## src/rtl/sobel_pkg.sv

```systemverilog
// Shared definitions for the image front end: channel width default, streamer
// FSM encoding, packed-pixel field extraction and luma weights.
package sobel_pkg;

  localparam int CH_BITS_DEF = 4;
  localparam int MAX_CH      = 16;

  // Luma approximation: (R + 2G + B) >> 2
  localparam int GRAY_WR    = 1;
  localparam int GRAY_WG    = 2;
  localparam int GRAY_WB    = 1;
  localparam int GRAY_SHIFT = 2;

  localparam int FLD_R = 2;
  localparam int FLD_G = 1;
  localparam int FLD_B = 0;

  typedef enum logic [1:0] {
    S_IDLE    = 2'd0,
    S_FETCH   = 2'd1,
    S_PRESENT = 2'd2,
    S_DONE    = 2'd3
  } state_t;

  // Field idx of a {R,G,B} word whose channels are ch_bits wide (R in the MSBs).
  function automatic logic [MAX_CH-1:0] px_field(input logic [3*MAX_CH-1:0] word,
                                                 input int unsigned idx,
                                                 input int unsigned ch_bits);
    logic [3*MAX_CH-1:0] mask;
    logic [3*MAX_CH-1:0] fld;
    mask = {(3*MAX_CH){1'b1}} >> (3*MAX_CH - ch_bits);
    fld  = (word >> (idx * ch_bits)) & mask;
    return fld[MAX_CH-1:0];
  endfunction

endpackage

```

## src/rtl/rgb_to_gray.sv

```systemverilog
// Combinational luma approximation, gray = (R + 2G + B) >> 2, truncated to
// CH_BITS; the intermediate sum is two bits wider so it can never overflow.
module rgb_to_gray
  import sobel_pkg::*;
#(
  parameter int CH_BITS = CH_BITS_DEF
) (
  input  logic [CH_BITS-1:0] r,
  input  logic [CH_BITS-1:0] g,
  input  logic [CH_BITS-1:0] b,
  output logic [CH_BITS-1:0] gray
);

  localparam int SW = CH_BITS + 2;
  localparam logic [SW-1:0] WR = SW'(GRAY_WR);
  localparam logic [SW-1:0] WG = SW'(GRAY_WG);
  localparam logic [SW-1:0] WB = SW'(GRAY_WB);

  logic [SW-1:0] sum;

  always_comb begin
    sum  = WR * SW'(r) + WG * SW'(g) + WB * SW'(b);
    gray = CH_BITS'(sum >> GRAY_SHIFT);
  end

endmodule

```

## src/rtl/pixel_rom_streamer.sv

```systemverilog
// Raster-order reader of an external synchronous pixel ROM; presents one pixel
// per valid/ready handshake with coordinates and frame/line markers.
module pixel_rom_streamer
  import sobel_pkg::*;
#(
  parameter int CH_BITS = CH_BITS_DEF,
  parameter int IMG_W   = 32,
  parameter int IMG_H   = 32,
  parameter int ADDR_W  = 10,
  parameter int X_W     = 5,
  parameter int Y_W     = 5
) (
  input  logic                   clk,
  input  logic                   rst,
  input  logic                   start,
  input  logic                   mode,
  output logic                   busy,
  output logic                   done,
  output logic [ADDR_W-1:0]      rom_addr,
  input  logic [3*CH_BITS-1:0]   rom_data,
  output logic                   px_valid,
  input  logic                   px_ready,
  output logic [CH_BITS-1:0]     px_r,
  output logic [CH_BITS-1:0]     px_g,
  output logic [CH_BITS-1:0]     px_b,
  output logic [X_W-1:0]         px_x,
  output logic [Y_W-1:0]         px_y,
  output logic                   sof,
  output logic                   eol,
  output logic                   eof
);

  localparam logic [X_W-1:0] X_LAST = X_W'(IMG_W - 1);
  localparam logic [Y_W-1:0] Y_LAST = Y_W'(IMG_H - 1);

  state_t              state;
  logic                mode_q;
  logic [ADDR_W-1:0]   addr;
  logic [X_W-1:0]      x;
  logic [Y_W-1:0]      y;
  logic [CH_BITS-1:0]  r_in, g_in, b_in, gray;

  assign r_in = CH_BITS'(px_field((3*MAX_CH)'(rom_data), FLD_R, CH_BITS));
  assign g_in = CH_BITS'(px_field((3*MAX_CH)'(rom_data), FLD_G, CH_BITS));
  assign b_in = CH_BITS'(px_field((3*MAX_CH)'(rom_data), FLD_B, CH_BITS));

  rgb_to_gray #(.CH_BITS(CH_BITS)) u_gray (
    .r    (r_in),
    .g    (g_in),
    .b    (b_in),
    .gray (gray)
  );

  // rom_addr runs one pixel ahead while a pixel is presented, so the ROM has
  // already read the next word when the handshake lands; it idles at 0 so the
  // first word is read during the start cycle itself.
  always_ff @(posedge clk) begin
    if (rst) begin
      state    <= S_IDLE;
      mode_q   <= 1'b0;
      addr     <= '0;
      x        <= '0;
      y        <= '0;
      rom_addr <= '0;
      busy     <= 1'b0;
      done     <= 1'b0;
      px_valid <= 1'b0;
      px_r     <= '0;
      px_g     <= '0;
      px_b     <= '0;
      px_x     <= '0;
      px_y     <= '0;
      sof      <= 1'b0;
      eol      <= 1'b0;
      eof      <= 1'b0;
    end else begin
      done <= 1'b0;
      case (state)
        S_IDLE: begin
          if (start) begin
            mode_q   <= mode;
            addr     <= '0;
            x        <= '0;
            y        <= '0;
            rom_addr <= '0;
            busy     <= 1'b1;
            state    <= S_FETCH;
          end
        end
        S_FETCH: begin
          px_r     <= mode_q ? gray : r_in;
          px_g     <= mode_q ? gray : g_in;
          px_b     <= mode_q ? gray : b_in;
          px_x     <= x;
          px_y     <= y;
          sof      <= (x == '0) && (y == '0);
          eol      <= (x == X_LAST);
          eof      <= (x == X_LAST) && (y == Y_LAST);
          px_valid <= 1'b1;
          rom_addr <= addr + ADDR_W'(1);
          state    <= S_PRESENT;
        end
        S_PRESENT: begin
          if (px_ready) begin
            px_valid <= 1'b0;
            sof      <= 1'b0;
            eol      <= 1'b0;
            eof      <= 1'b0;
            if (eof) begin
              busy     <= 1'b0;
              done     <= 1'b1;
              rom_addr <= '0;
              state    <= S_DONE;
            end else begin
              addr <= addr + ADDR_W'(1);
              if (x == X_LAST) begin
                x <= '0;
                y <= y + Y_W'(1);
              end else begin
                x <= x + X_W'(1);
              end
              state <= S_FETCH;
            end
          end
        end
        S_DONE: begin
          state <= S_IDLE;
        end
        default: begin
          state <= S_IDLE;
        end
      endcase
    end
  end

endmodule

```

## config.mk

```make
export PLATFORM = ihp-sg13g2
export DESIGN_NAME = pixel_rom_streamer
export DESIGN_NICKNAME = d
export VERILOG_FILES = /design/src/rtl/sobel_pkg.sv /design/src/rtl/rgb_to_gray.sv /design/src/rtl/pixel_rom_streamer.sv
export SDC_FILE = /design/constraint.sdc
export NUM_CORES = 1
export LEC_CHECK = 0
export BUFFER_PORTS_ARGS = -buffer_cell sg13g2_buf_4
export CAP_MARGIN = 20
export CORE_ASPECT_RATIO = 0.9
export CORE_MARGIN = 20
export CORE_UTILIZATION = 55
export DETAILED_ROUTE_END_ITERATION = 7
export GPL_TIMING_DRIVEN = 0
export PLACE_DENSITY = 0.78
export SETUP_SLACK_MARGIN = 0.2
export SYNTH_ARGS = -nofsm -noshare
export SYNTH_HDL_FRONTEND = slang
export SYNTH_SLANG_ARGS = --single-unit
```

## constraint.sdc

```tcl
create_clock -name clk -period 2.9 [get_ports clk]
set_clock_uncertainty 0.1 [all_clocks]
set_input_delay 0.29 -clock clk [delete_from_list [all_inputs] [get_ports clk]]
set_output_delay 0.29 -clock clk [all_outputs]
set_load 0.01 [all_outputs]
```

; Word level (Yosys, flattened, before mapping)
; Index checks and enable logic that the tools add are counted.
; W data, S select, Z words.
[word_totals]
reg_bits = 61
in_bits = 17
out_inout_bits = 38
elab_cells = 83
[classes]
n_addsub = 5
n_eq_ne = 10
muxes = 33
bitwise = 2
n_reduce_logical = 16
[ops]
columns = operator, count
row1 = $mux W10, 5
row2 = $mux W5, 7
row3 = $pmux W10 S3, 1
row4 = $pmux W10 S2, 1
row5 = $pmux W5 S2, 2
row6 = $mux W4, 3
row7 = $reduce_and A4 Y1, 3
row8 = $add A10 B1 Y10 const B, 1
row9 = $add A5 B1 Y5 const B, 2
row10 = $eq A5 B5 Y1 const B, 2
row11 = $logic_not A5 Y1, 2
row12 = $ne A2 B2 Y1 const B, 5
row13 = $pmux W1 S2, 5
row14 = $pmux W2 S4, 1
row15 = $add A4 B5 Y6, 1
row16 = $add A6 B4 Y6, 1
row17 = $mux W2, 3
row18 = $reduce_and A2 Y1, 3
row19 = $mux W1, 5
row20 = $reduce_and A5 Y1, 1
row21 = $eq A2 B2 Y1 const B, 2
row22 = $reduce_bool A2 Y1, 2
row23 = $reduce_bool A3 Y1, 1
row24 = $reduce_or A3 Y1, 1
row25 = 4 further kinds, 6

; Logic depth before layout (Yosys ltp)
; Gate-level depths: netlist of the first run.
[depth]
ltp_word = 5
mapped_depth = 8
mapped_depth_nobuf = 6

; Modules after synthesis
; From an unflattened synthesis of the first run, not the netlist that was laid out.
[unflattened]
hier_cells = 369
hier_area_um2 = 5994.5
[by_module_without_submodules]
columns = module, n_inst, cells_per_inst, area_each_um2, seq_area_each_um2
row1 = pixel_rom_streamer, 1, 315, 5386.7, 2988.3
row2 = rgb_to_gray, 1, 54, 607.8, 0.0

; Worst setup path after synthesis of the first run
; Ideal clock, no wire load.
[synth_path]
kind = in2reg
startpoint = input port rom_data[4]
endpoint = register px_b[3]
setup_ps = 124
arrival_time_ps = 1131
required_time_ps = 2676
path_slack_ps = 1545
cell_stages = 7
n_path_buf = 1
cell_sequence = buf_8 -> and4_2 -> a221oi_1 -> a21oi_1 -> o21ai_1 -> or3_1 -> a21oi_1
[synth_between]
elab_chain_cells = 3
[synth_lines]
columns = element, line
row1 = "start, declared", pixel_rom_streamer.sv:20  ; input logic [3*CH_BITS-1:0] rom_data,
row2 = $add A4 B5 Y6, rgb_to_gray.sv:22  ; sum = WR * SW'(r) + WG * SW'(g) + WB * SW'(b);
row3 = $add A6 B4 Y6, rgb_to_gray.sv:22
row4 = $mux W4, pixel_rom_streamer.sv:93  ; px_b <= mode_q ? gray : b_in;
row5 = "end signal, assigned", pixel_rom_streamer.sv:93
row6 = "end, declared", pixel_rom_streamer.sv:25  ; output logic [CH_BITS-1:0] px_b,
; Every way passes these cells.
; A chain may end at the register's enable or synchronous reset.

; Final worst setup path of the first run
[layout_path]
startpoint = register state[1]
endpoint = register eof
[layout_between]
elab_chain_cells = 3
elab_cells_between_ends = 6
cone_classes = 3 x eq/ne / 1 x mux / 2 x reduce/logical
[layout_lines]
columns = element, line
row1 = "start, declared", pixel_rom_streamer.sv:36  ; state_t state;
row2 = "start signal, assigned", pixel_rom_streamer.sv:59  ; state <= S_IDLE;
row3 = "start signal, assigned", pixel_rom_streamer.sv:87  ; state <= S_FETCH;
row4 = "start signal, assigned", pixel_rom_streamer.sv:101  ; state <= S_PRESENT;
row5 = $eq A2 B2 Y1 / $eq A2 B1 Y1 (equally long branches), pixel_rom_streamer.sv:78  ; case (state)
row6 = $ne A2 B2 Y1 (no source line) / $reduce_bool A2 Y1 (equally long branches), n/a
row7 = $reduce_and A2 Y1 (no source line), n/a
row8 = "end signal, assigned", pixel_rom_streamer.sv:98  ; eof <= (x == X_LAST) && (y == Y_LAST);
row9 = "end, declared", pixel_rom_streamer.sv:30  ; output logic eof
; Several ways; a longest one is shown, not always the timed one.

==> impl_metrics.env, run 1 <==
export IMPL_internal_power_mw=1.699
export IMPL_ys_seq_elements=61
export IMPL_die_y_um=140.4
export IMPL_reg2reg_to="eof$_SDFFE_PP0P_"
export IMPL_wirelength_mm=12.68
export IMPL_holdWs_ps=63.17
export IMPL_vdd_ir_drop_worst_mv=5.608
export IMPL_p_per_area_nw_per_um2=263.7
export IMPL_drtAntennaViolNets=0
export IMPL_p_leak_nw=216.7
export IMPL_synth_area_um2=6158
export IMPL_cts_hold_buf=0
export IMPL_critPathMostFrequentCell="buf_1"
export IMPL_path_delay_family="buffers and inverters"
export IMPL_cpPeakStageDelay_ps=240
export IMPL_cts_buffers=17
export IMPL_postCtsSetupBuffers=0
export IMPL_wl_metal3_mm=5.397
export IMPL_drv_cap=0
export IMPL_finalWeightedCongestion=0.5329
export IMPL_cp_required_ps=3000
export IMPL_setup_slack_ps=1085
export IMPL_synth_area_top_cells="dfrbpq_1, nor2_1, a21oi_1"
export IMPL_path_buf_inv=6
export IMPL_pwr_share_clk=0.314
export IMPL_hold_class="in -> reg"
export IMPL_crit_type="reg -> reg"
export IMPL_antenna_cells=0
export IMPL_clk_path_buf_depth=2
export IMPL_synthCells=381
export IMPL_drtIter0Drc=252
export IMPL_cp_arrival_ps=1910
export IMPL_fin_total_pwr_mw=2.083
export IMPL_wl_metal4_um=604
export IMPL_n_tap_cell=0
export IMPL_violations="max-fanout violations"
export IMPL_first_global_vias=3053
export IMPL_cts_resized=0
export IMPL_num_rows=25
export IMPL_power_frac_seq=0.573
export IMPL_tns_ps=0
export IMPL_cts_sinks=61
export IMPL_synth_warning_count=1
export IMPL_ff2ff_setup_slack_ps=1080
export IMPL_hold_path_end="state[0]$_SDFFE_PP0P_"
export IMPL_drive_gt1_frac=0.1498
export IMPL_wl_metal2_mm=6.672
export IMPL_synth_top_area_frac=0.4853
export IMPL_core_um2=10520
export IMPL_cts_tree="built"
export IMPL_end_kind="flip-flop"
export IMPL_yosysUniqueCellTypes=32
export IMPL_seq_area_frac_synth=0.4853
export IMPL_drt_pre_antenna_iters=5
export IMPL_viasPerCell=5.830
export IMPL_overflow=0
export IMPL_pre_cts_ws_ps=1100
export IMPL_vias=3113
export IMPL_synth_largest_area_cell="dfrbpq_1"
export IMPL_io_pins=55
export IMPL_nNetsFinal=550
export IMPL_switching_share=0.1844
export IMPL_pwr_share_comb=0.113
export IMPL_r2r_start="state[1]$_SDFFE_PP0P_"
export IMPL_slowest_stage="buf_1"
export IMPL_min_delay_start="px_ready"
export IMPL_routedWlPerCell_um=23.74
export IMPL_synthToLayoutAreaGrowth_pct=28.31
export IMPL_grt_max_degree=17
export IMPL_post_route_cell_area_um2=7902
export IMPL_drv_fanout=1
export IMPL_clk_pin_slew_worst_paths_ps=30
export IMPL_cp_cell_sequence="buf_8 -> buf_1 -> nor2b_1 -> buf_1 -> buf_1 -> buf_1 -> buf_1 -> nand4_1 -> a21oi_1"
export IMPL_placed_area_um2=7493
export IMPL_cts_htree_levels=4
export IMPL_power_switching_uw=384.1
export IMPL_root_buffer="buf_4"
export IMPL_dp_hpwl_mm=9.898
export IMPL_cp_max_fo=8
export IMPL_start_kind="flip-flop"
export IMPL_die_x_um=151.5
export IMPL_ff2ff_path_depth=9
export IMPL_port_buffers=51
export IMPL_fin_crit_ps=1815
export IMPL_maxSlewViolCount=0
export IMPL_hold_viol=0
export IMPL_grt_antenna_before_repair=0
export IMPL_finalSetupViolCount=0
export IMPL_route_detailed_drc=0
export IMPL_holdPathStages=3
export IMPL_die_area_um2=21270
export IMPL_initial_core_util=0.5852
export IMPL_clock_latency_ps=330
export IMPL_avgSynthCellArea_um2=16.16
export IMPL_status="complete, but fails checks"
export IMPL_grt_usage=0.08168
export IMPL_rsz0062_at_grt="no"
export IMPL_fmax_mhz=550.9
export IMPL_grt_pass1_wl_mm=19.86
export IMPL_slew_headroom=0.8451
export IMPL_worstMarginPinSlew_ps=388.3
export IMPL_finalCritPeriodShare=0.6260
through the flow:
stage,utilization,cells
after floorplan,-,441
after global placement,0.6969,492
after detailed placement,0.7121,514
after CTS,0.7509,534
after global routing,0.7509,534
final,0.7509,534
Yosys cell counts:
master     n
xor2_1    13
nor4_1     2
and4_1     4
or2_1      8
a21o_1     1
inv_1      5
xnor2_1   17
mux2_1     5
o21ai_1   26
and3_1     4
nor2b_1    6
buf_16     1
and2_1     8
a221oi_1   6
tiehi      1
buf_8      4
buf_1     16
nand2b_1   8
a21oi_1   36
a22oi_1   20
and2_2     1
or3_1      7
nor2_1    47
a21o_2     1
buf_2      3
nor3_1     6
nand3b_1   2
nand4_1    4
and4_2     2
nand3_1   14
nand2_1   42
dfrbpq_1  61
cell type report:
class,instances,area (um^2)
flip-flops and latches,61,2988
repair buffers,73,899.9
tie cells,61,442.7
clock buffers,17,391.9
multi-input cells,290,2852
clock inverters,3,16.33
plain buffers,24,283.0
inverters,5,27.22
fillers,476,2622
placed cells by master, fill, tap and decap left out, drive strengths merged, types with 7 or more instances in the layout:
| cell | netlist | layout |
|---|---|---|
| a21oi | 36 | 36 |
| or2 | 8 | 8 |
| inv | 5 | 8 |
| nand2b | 8 | 8 |
| nor2 | 47 | 47 |
| nand3 | 14 | 14 |
| xor2 | 13 | 13 |
| a22oi | 20 | 20 |
| dfrbpq | 61 | 61 |
| buf | 24 | 114 |
| and2 | 9 | 9 |
| nand2 | 42 | 42 |
| o21ai | 26 | 26 |
| xnor2 | 17 | 17 |
| or3 | 7 | 7 |
| tiehi | 1 | 61 |
kinds of logic after synthesis:
group	share of synthesized area
muxes	0.01473
DFF	0.4853
AOI/OAI and AO/OA	0.1452
other	0.001179
buffers and inverters	0.05039
and+or+nand+nor	0.2325
xor gates and xnor gates	0.07072
how the worst max path moves through the flow:
stage / start / end / depth (start not counted) / slack, ps
finish: state[1]$_SDFFE_PP0P_ / eof$_SDFFE_PP0P_ / 9 / 1080
global route: state[1]$_SDFFE_PP0P_ / eof$_SDFFE_PP0P_ / 9 / 920
CTS: state[1]$_SDFFE_PP0P_ / eof$_SDFFE_PP0P_ / 9 / 1080
detailed placement: state[1]$_SDFFE_PP0P_ / eof$_SDFFE_PP0P_ / 9 / 1100
global placement: rom_data[11] / px_b[3]$_SDFFE_PP0P_ / 7 / 1350
floorplan: rom_data[4] / px_b[3]$_SDFFE_PP0P_ / 7 / 1550
flip-flops by register name, indices dropped and copies added, names as in the netlist, 2 cells and up:
signal    cells
px_x          5
y             5
px_g          4
px_r          4
px_b          4
addr         10
state         2
x             5
px_y          5
rom_addr     10
metal layers:
layer,part of all wire,global-route usage
Metal5,0.00032,0
Metal2,0.53,0.2075
Metal4,0.048,0.004163
Metal3,0.43,0.1265
power groups by stage:
| stage | Clock, mW | Sequential (mW) | Combinational [mW] |
|---|---|---|---|
| floorplan | 0 | 1.21 | 0.137 |
| global placement | 0 | 1.20 | 0.216 |
| detailed placement | 0 | 1.21 | 0.232 |
| CTS | 0.662 | 1.19 | 0.234 |
| global route | 0.693 | 1.20 | 0.257 |
| finish | 0.654 | 1.19 | 0.235 |
worst min-delay path, cell delays in order:
cell	delay [ps]
buf_4	70
nand2_1	40
a21oi_1	50
Power figures use the tool's default switching activity.
==> run 2: changes to the inputs <==
--- a/config.mk
+++ b/config.mk
@@ -5,6 +5,7 @@
 export SDC_FILE = /design/constraint.sdc
 export NUM_CORES = 1
 export LEC_CHECK = 0
+export ABC_AREA = 1
 export BUFFER_PORTS_ARGS = -buffer_cell sg13g2_buf_4
 export CAP_MARGIN = 20
 export CORE_ASPECT_RATIO = 0.9
@@ -12,7 +13,7 @@
 export CORE_UTILIZATION = 55
 export DETAILED_ROUTE_END_ITERATION = 7
 export GPL_TIMING_DRIVEN = 0
-export PLACE_DENSITY = 0.78
+export PLACE_DENSITY = 0.79
 export SETUP_SLACK_MARGIN = 0.2
 export SYNTH_ARGS = -nofsm -noshare
 export SYNTH_HDL_FRONTEND = slang
==> constraint.sdc (replaced) <==
create_clock -name clk -period 1.7 [get_ports clk]
set_clock_uncertainty 0.1 [all_clocks]
set_input_delay 0.17 -clock clk [delete_from_list [all_inputs] [get_ports clk]]
set_output_delay 0.17 -clock clk [all_outputs]
set_load 0.01 [all_outputs]
==> run 2 against run 1 <==
Net effect: the run still ends with max-fanout violations unresolved; power is 83% higher; first-iteration DRC count down 32%; combinational power up 130%; clock-buffer cell count unchanged; sequential share of layout area is 1.6 points higher; die area down 7.4%; routed wire length decreased by 10%; sequential power is 81% higher; synthesized area is 10% lower; cell count up 0.56%; non-clock buffer count increased by 7; critical path type is now in -> reg; critical endpoint is now px_r[2]$_SDFFE_PP0P_; largest cell class unchanged; largest power group unchanged.
==> impl_metrics.env, run 2 <==
export IMPL_n_tap_cell=0
export IMPL_power_switching_uw=764.6
export IMPL_vdd_ir_drop_worst_mv=5.635
export IMPL_ff2ff_path_depth=10
export IMPL_top_regs="addr (10), rom_addr (10)"
export IMPL_routedWlPerCell_um=21.19
export IMPL_cp_max_fo=3
export IMPL_reg2reg_to="addr[9]$_SDFFE_PP0P_"
export IMPL_cts_buffers=17
export IMPL_synth_commonest_cells="a21oi_1, nand2_1, dfrbpq_1"
export IMPL_synthToLayoutAreaGrowth_pct=37.00
export IMPL_synth_largest_area_cell="dfrbpq_1"
export IMPL_die_x_um=145.7
export IMPL_drive_gt1_frac=0.1657
export IMPL_root_buffer="buf_4"
export IMPL_finalCritPeriodShare=0.8293
export IMPL_synth_top_area_frac=0.5402
export IMPL_clock_latency_ps=330
export IMPL_drt_pre_antenna_iters=4
export IMPL_cts_htree_levels=4
export IMPL_ff2ff_setup_slack_ps=340
export IMPL_viasPerCell=5.341
export IMPL_internal_power_mw=3.048
export IMPL_cts_tree="built"
export IMPL_p_leak_nw=179.1
export IMPL_end_kind="flip-flop"
export IMPL_first_global_vias=2888
export IMPL_vias=2868
export IMPL_synthCells=367
export IMPL_wirelength_mm=11.38
export IMPL_worstMarginPinSlew_ps=217.6
export IMPL_tns_ps=0
export IMPL_maxSlewViolCount=0
export IMPL_synth_area_top_cells="dfrbpq_1, a21oi_1, nand2_1"
export IMPL_dp_hpwl_mm=8.889
export IMPL_overflow=0
export IMPL_rsz0062_at_grt="no"
export IMPL_holdWs_ps=54.99
export IMPL_hold_class="in -> reg"
export IMPL_slew_headroom=0.9132
export IMPL_grt_antenna_before_repair=0
export IMPL_core_um2=9536
export IMPL_pwr_share_clk=0.292
export IMPL_startpoint="rom_data[6]"
export IMPL_cp_required_ps=1790
export IMPL_grt_usage=0.08281
export IMPL_drtIter0Drc=172
export IMPL_cp_arrival_ps=1500
export IMPL_critPathCapture="px_r[2]$_SDFFE_PP0P_"
export IMPL_antenna_cells=0
export IMPL_finalSetupViolCount=0
export IMPL_fill_cells=385
export IMPL_grt_max_degree=17
export IMPL_synth_area_um2=5532
export IMPL_seq_area_frac_synth=0.5402
export IMPL_die_y_um=135.1
export IMPL_setup_slack_ps=290.2
export IMPL_die_area_um2=19690
export IMPL_clk_path_buf_depth=2
export IMPL_post_route_util=0.7947
export IMPL_final_cell_mix="a21oi_1, tiehi, dfrbpq_1"
export IMPL_fin_crit_ps=1410
export IMPL_synth_warning_count=1
export IMPL_fin_cells=537
export IMPL_pre_cts_ws_ps=119.8
export IMPL_r2r_start="addr[1]$_SDFFE_PP0P_"
export IMPL_pwr_share_comb=0.143
export IMPL_synth_flop_cell="dfrbpq_1"
export IMPL_yosysUniqueCellTypes=24
export IMPL_grt_pass1_wl_mm=18.06
export IMPL_avgSynthCellArea_um2=15.07
export IMPL_power_frac_seq=0.565
export IMPL_initial_core_util=0.5801
export IMPL_fmax_mhz=709.3
export IMPL_finalWeightedCongestion=0.5211
export IMPL_crit_type="in -> reg"
export IMPL_status="complete, but fails checks"
export IMPL_synth_most_common_cell="a21oi_1"
export IMPL_layout_commonest_cell="a21oi_1"
export IMPL_switching_share=0.2005
export IMPL_drv_cap=0
export IMPL_start_kind="input port"
export IMPL_port_buffers=53
export IMPL_clk_pin_slew_worst_paths_ps=30
export IMPL_nNetsFinal=553
export IMPL_violations="max-fanout violations"
export IMPL_drv_fanout=1
export IMPL_io_pins=55
export IMPL_dp_cells=495
export IMPL_drtAntennaViolNets=0
export IMPL_hold_viol=0
export IMPL_cts_sinks=61
export IMPL_p_per_area_nw_per_um2=503.1
export IMPL_route_detailed_drc=0
export IMPL_ys_seq_elements=61
export IMPL_num_rows=24
-- run 2: changes by cell type after synthesis, moves of 6 or more --
cell	before	now
or3_1	7	0
a22oi_1	20	3
and2_1	8	0
nand2_1	42	62
a21oi_1	36	67
xor2_1	13	4
or2_1	8	0
xnor2_1	17	9
nand3_1	14	6
a221oi_1	6	0
inv_1	5	41
nor2_1	47	31
-- run 2: timing repair --
item                                    in CTS  in global routing
endpoints found under the setup margin       9                 16
gates resized for setup                      1                  8
hold buffers                                15                  0
gates cloned                                 0                  0
hold endpoints to repair                    15                  0
setup buffers                                3                  4
pin swaps                                    2                  4
-- run 2: worst min path at each step --
| stage | start | end | slack, ps | cells past startpoint |
|---|---|---|---|---|
| after floorplan | x[2]$_SDFFE_PP0P_ | x[2]$_SDFFE_PP0P_ | 180 | 2 |
| after global placement | rom_addr[0]$_SDFFE_PP0P_ | rom_addr[0]$_SDFFE_PP0P_ | 190 | 2 |
| after detailed placement | rom_addr[0]$_SDFFE_PP0P_ | rom_addr[0]$_SDFFE_PP0P_ | 200 | 2 |
| after CTS | start | mode_q$_SDFFE_PP0P_ | 50 | 5 |
| after global routing | start | busy$_SDFFE_PP0P_ | 60 | 5 |
| final | start | mode_q$_SDFFE_PP0P_ | 50 | 5 |
-- run 2: worst max-delay path, cell delays in order --
cell and delay [ps]:
dlygate4sd3_1 360, buf_4 100, xnor2_1 120, xnor2_1 140
xnor2_1 120, nor2b_2 150, nor3_1 50, nor2b_1 100
nand2_2 90, a21oi_1 100
-- run 2: final cells by class --
| cell class | count | area [um^2] | area share |
|---|---|---|---|
| sequential | 61 | 2990 | 0.3945 |
| multi-input combinational | 249 | 2223 | 0.2933 |
| timing repair buffer | 90 | 1176 | 0.1551 |
| tie | 61 | 442.7 | 0.05842 |
| clock buffer | 17 | 391.9 | 0.05171 |
| inverter | 42 | 235.9 | 0.03112 |
| buffer | 14 | 103.4 | 0.01365 |
| clock inverter | 3 | 16.33 | 0.002155 |
-- run 2: kinds of logic after synthesis --
group	Yosys count	synth area share
simple gates	136	0.1984
compound gates	100	0.1650
flops	61	0.5402
buf+inv	56	0.06100
xor+xnor	13	0.03411
other cells	1	0.001312
-- run 2: power by group through the flow --
stage                     registers [mW]  clock network, mW  logic [mW]
after floorplan                     2.17                  0       0.264
after global placement              2.17                  0       0.472
after detailed placement            2.17                  0       0.505
after CTS                           2.15               1.13       0.536
after global routing                2.16               1.19       0.606
final                               2.15               1.11       0.545
-- run 2: metrics by stage --
| stage | area (um^2) | total power, mW |
|---|---|---|
| final | 7579 | 3.813 |
| after detailed placement | 6846 | 2.676 |
| after floorplan | 5968 | 2.436 |
| after CTS | 7523 | 3.820 |
| after global placement | 6737 | 2.639 |
| after global routing | 7579 | 3.961 |
-- run 2: routing by layer --
| layer | up-vias | routed length (um) | GRT usage | share of wire |
|---|---|---|---|---|
| Metal1 | 1524 | - | - | - |
| Metal2 | 1275 | 5718 | 0.2073 | 0.50 |
| Metal3 | 69 | 5252 | 0.1323 | 0.46 |
| Metal4 | 0 | 408 | 0.002419 | 0.036 |
| Metal5 | - | 0 | 0 | 0 |
==> run 3: changes to the inputs <==
--- a/config.mk
+++ b/config.mk
@@ -10,10 +10,10 @@
 export CAP_MARGIN = 20
 export CORE_ASPECT_RATIO = 0.9
 export CORE_MARGIN = 20
-export CORE_UTILIZATION = 55
+export CORE_UTILIZATION = 51
 export DETAILED_ROUTE_END_ITERATION = 7
 export GPL_TIMING_DRIVEN = 0
-export PLACE_DENSITY = 0.79
+export PLACE_DENSITY = 0.77
 export SETUP_SLACK_MARGIN = 0.2
 export SYNTH_ARGS = -nofsm -noshare
 export SYNTH_HDL_FRONTEND = slang
==> constraint.sdc (replaced) <==
create_clock -name clk -period 1.2 [get_ports clk]
set_clock_uncertainty 0.1 [all_clocks]
set_input_delay 0.12 -clock clk [delete_from_list [all_inputs] [get_ports clk]]
set_output_delay 0.12 -clock clk [all_outputs]
set_load 0.01 [all_outputs]
==> run 3 against run 2 <==
Net effect: the run ends with max-fanout violations, negative setup slack unresolved; routed wire length grew 52%; hold slack lost 6.8 ps; cell count grew 15%; setup slack lost 600 ps; via count grew 30%; clock power grew 62%; largest cell class unchanged; critical endpoint is now addr[4]$_SDFFE_PP0P_; clock-buffer cell count grew 12; register-to-register slack lost 650 ps; first-iteration DRC count grew 110%; die area grew 5.6%; global-route usage grew 1.1 points; largest power group unchanged.
==> impl_metrics.env, run 3 (same netlist as run 2, synthesis figures left out) <==
export IMPL_status="complete, but fails checks"
export IMPL_violations="max-fanout violations, negative setup slack"
export IMPL_tns_ps=-5063
export IMPL_viasPerCell=6.029
export IMPL_cts_buffers=17
export IMPL_wirelength_mm=17.26
export IMPL_port_buffers=53
export IMPL_clock_latency_ps=340
export IMPL_root_buffer="buf_4"
export IMPL_cp_cell_sequence="nand3_1 -> buf_1 -> nor2b_2 -> buf_1 -> buf_1 -> buf_1 -> buf_1 -> buf_1 -> buf_1 -> xor2_1 -> nand2_1 -> a21oi_1"
export IMPL_critPathMostFrequentCell="buf_1"
export IMPL_grt_pass1_wl_mm=21.80
export IMPL_hold_class="in -> reg"
export IMPL_dp_hpwl_mm=8.873
export IMPL_fin_total_pwr_mw=6.127
export IMPL_slew_headroom=0.8819
export IMPL_crit_type="reg -> reg"
export IMPL_fmax_mhz=660.4
export IMPL_die_y_um=138.8
export IMPL_overflow=0
export IMPL_fin_crit_ps=1514
export IMPL_num_rows=25
export IMPL_finalWeightedCongestion=0.4750
export IMPL_die_x_um=149.8
export IMPL_cts_tree="built"
export IMPL_pre_cts_ws_ps=-331.8
export IMPL_first_global_vias=3285
export IMPL_n_tap_cell=0
export IMPL_fill_cells=309
export IMPL_io_pins=55
export IMPL_clk_path_buf_depth=2
export IMPL_cts_htree_levels=4
export IMPL_die_area_um2=20790
export IMPL_drive_gt1_frac=0.3210
export IMPL_setup_slack_ps=-314.3
export IMPL_vias=3738
export IMPL_drtIter0Drc=366
export IMPL_routedWlPerCell_um=27.83
export IMPL_end_kind="flip-flop"
export IMPL_grt_usage=0.09385
export IMPL_cts_sinks=61
export IMPL_synthToLayoutAreaGrowth_pct=59.92
export IMPL_nNetsFinal=624
export IMPL_p_leak_nw=184.6
export IMPL_dp_cells=495
export IMPL_clk_pin_slew_worst_paths_ps=40
export IMPL_cp_arrival_ps=1610
export IMPL_start_kind="flip-flop"
export IMPL_drv_fanout=1
export IMPL_drt_pre_antenna_iters=5
export IMPL_final_cell_mix="buf_1, tiehi, a21oi_1, buf_4, dfrbpq_1"
export IMPL_initial_core_util=0.5349
export IMPL_post_route_cell_area_um2=8847
export IMPL_maxSlewViolCount=0
export IMPL_antenna_cells=0
export IMPL_placed_area_um2=6878
export IMPL_rsz0062_at_grt="yes"
export IMPL_vdd_ir_drop_worst_mv=7.795
export IMPL_drtAntennaViolNets=0
export IMPL_finalSetupViolCount=33
export IMPL_layout_commonest_cell="buf_1"
export IMPL_slowest_stage="dfrbpq_2"
export IMPL_finalCritPeriodShare=1.262
export IMPL_top_regs="addr (10), rom_addr (10)"
export IMPL_route_detailed_drc=0
export IMPL_cpPeakStageDelay_ps=190
export IMPL_worstMarginPinSlew_ps=296.2
export IMPL_fin_cells=620
export IMPL_cp_required_ps=1300
export IMPL_core_um2=10340
export IMPL_drv_cap=0
export IMPL_hold_viol=0
export IMPL_p_per_area_nw_per_um2=692.6
export IMPL_cp_max_fo=2
export IMPL_grt_antenna_before_repair=0
export IMPL_grt_max_degree=17
[run 3: cell count changes in the layout (fill, tap and decap cells not counted), moves of 12 or more]
cell     change
inv_1       -13
a21oi_2     +12
nand2_1     -18
buf_8       +16
nor2_2      +15
nand2_2     +18
buf_2       +20
buf_1       +44
nor2_1      -15
a21oi_1     -12
[run 3: layer usage]
layer	track usage	vias to the layer above	wire, um
Metal5	0	-	84
Metal4	0.004596	15	1748
Metal3	0.1387	295	6549
Metal2	0.2438	1752	8872
Metal1	-	1676	-
[run 3: stage by stage]
stage | hold WS [ps] | utilization
3_5_place_dp | 165.9 | 0.6651
2_1_floorplan | 138.4 | -
3_3_place_gp | 194.4 | 0.6546
4_1_cts | 9.099 | 0.8254
5_1_grt | 34.91 | 0.8554
6_report | 48.17 | 0.8554
[run 3: worst paths after layout]
kind,from,to,slack [ps],depth (start not counted)
min reg2reg,rom_addr[7]$_SDFFE_PP0P_,rom_addr[7]$_SDFFE_PP0P_,210,2
max,addr[2]$_SDFFE_PP0P_,addr[4]$_SDFFE_PP0P_,-310,12
max reg2reg,addr[2]$_SDFFE_PP0P_,addr[4]$_SDFFE_PP0P_,-310,12
min,start,mode_q$_SDFFE_PP0P_,50,5
[run 3: worst max-delay path, delay by kind of cell (launching register included)]
kind	cells	cell delay [ps]
AO/OA/AOI/OAI	1	110
AND/OR/NAND/NOR	3	270
XOR/XNOR	1	150
buffers and inverters	7	550
flip-flops	1	190
[run 3: repair_timing]
item / 4_1_cts / 5_1_grt
pin swaps: 41 / 27
hold endpoints to repair: 18 / 3
gates cloned: 0 / 0
resized for setup: 95 / 39
setup buffers: 64 / 13
hold buffers: 15 / 2
endpoints found under the setup margin: 56 / 61
[run 3: where the power goes]
| group | internal [mW] | switching (mW) |
|---|---|---|
| Clock | 1.12 | 0.674 |
| Combinational | 0.623 | 0.645 |
| Sequential | 2.98 | 0.0842 |
| Total | 4.72 | 1.40 |
[run 3: final cells by class]
cell class / count / area, um^2 / area share
inverters: 42 / 274.0 / 0.03097
clock buffers: 29 / 479.0 / 0.05414
clock inverters: 3 / 16.33 / 0.001846
plain buffers: 14 / 172.4 / 0.01948
flip-flops and latches: 61 / 3003 / 0.3394
repair buffers: 161 / 2005 / 0.2266
tie cells: 61 / 442.7 / 0.05004
multi-input cells: 249 / 2455 / 0.2775
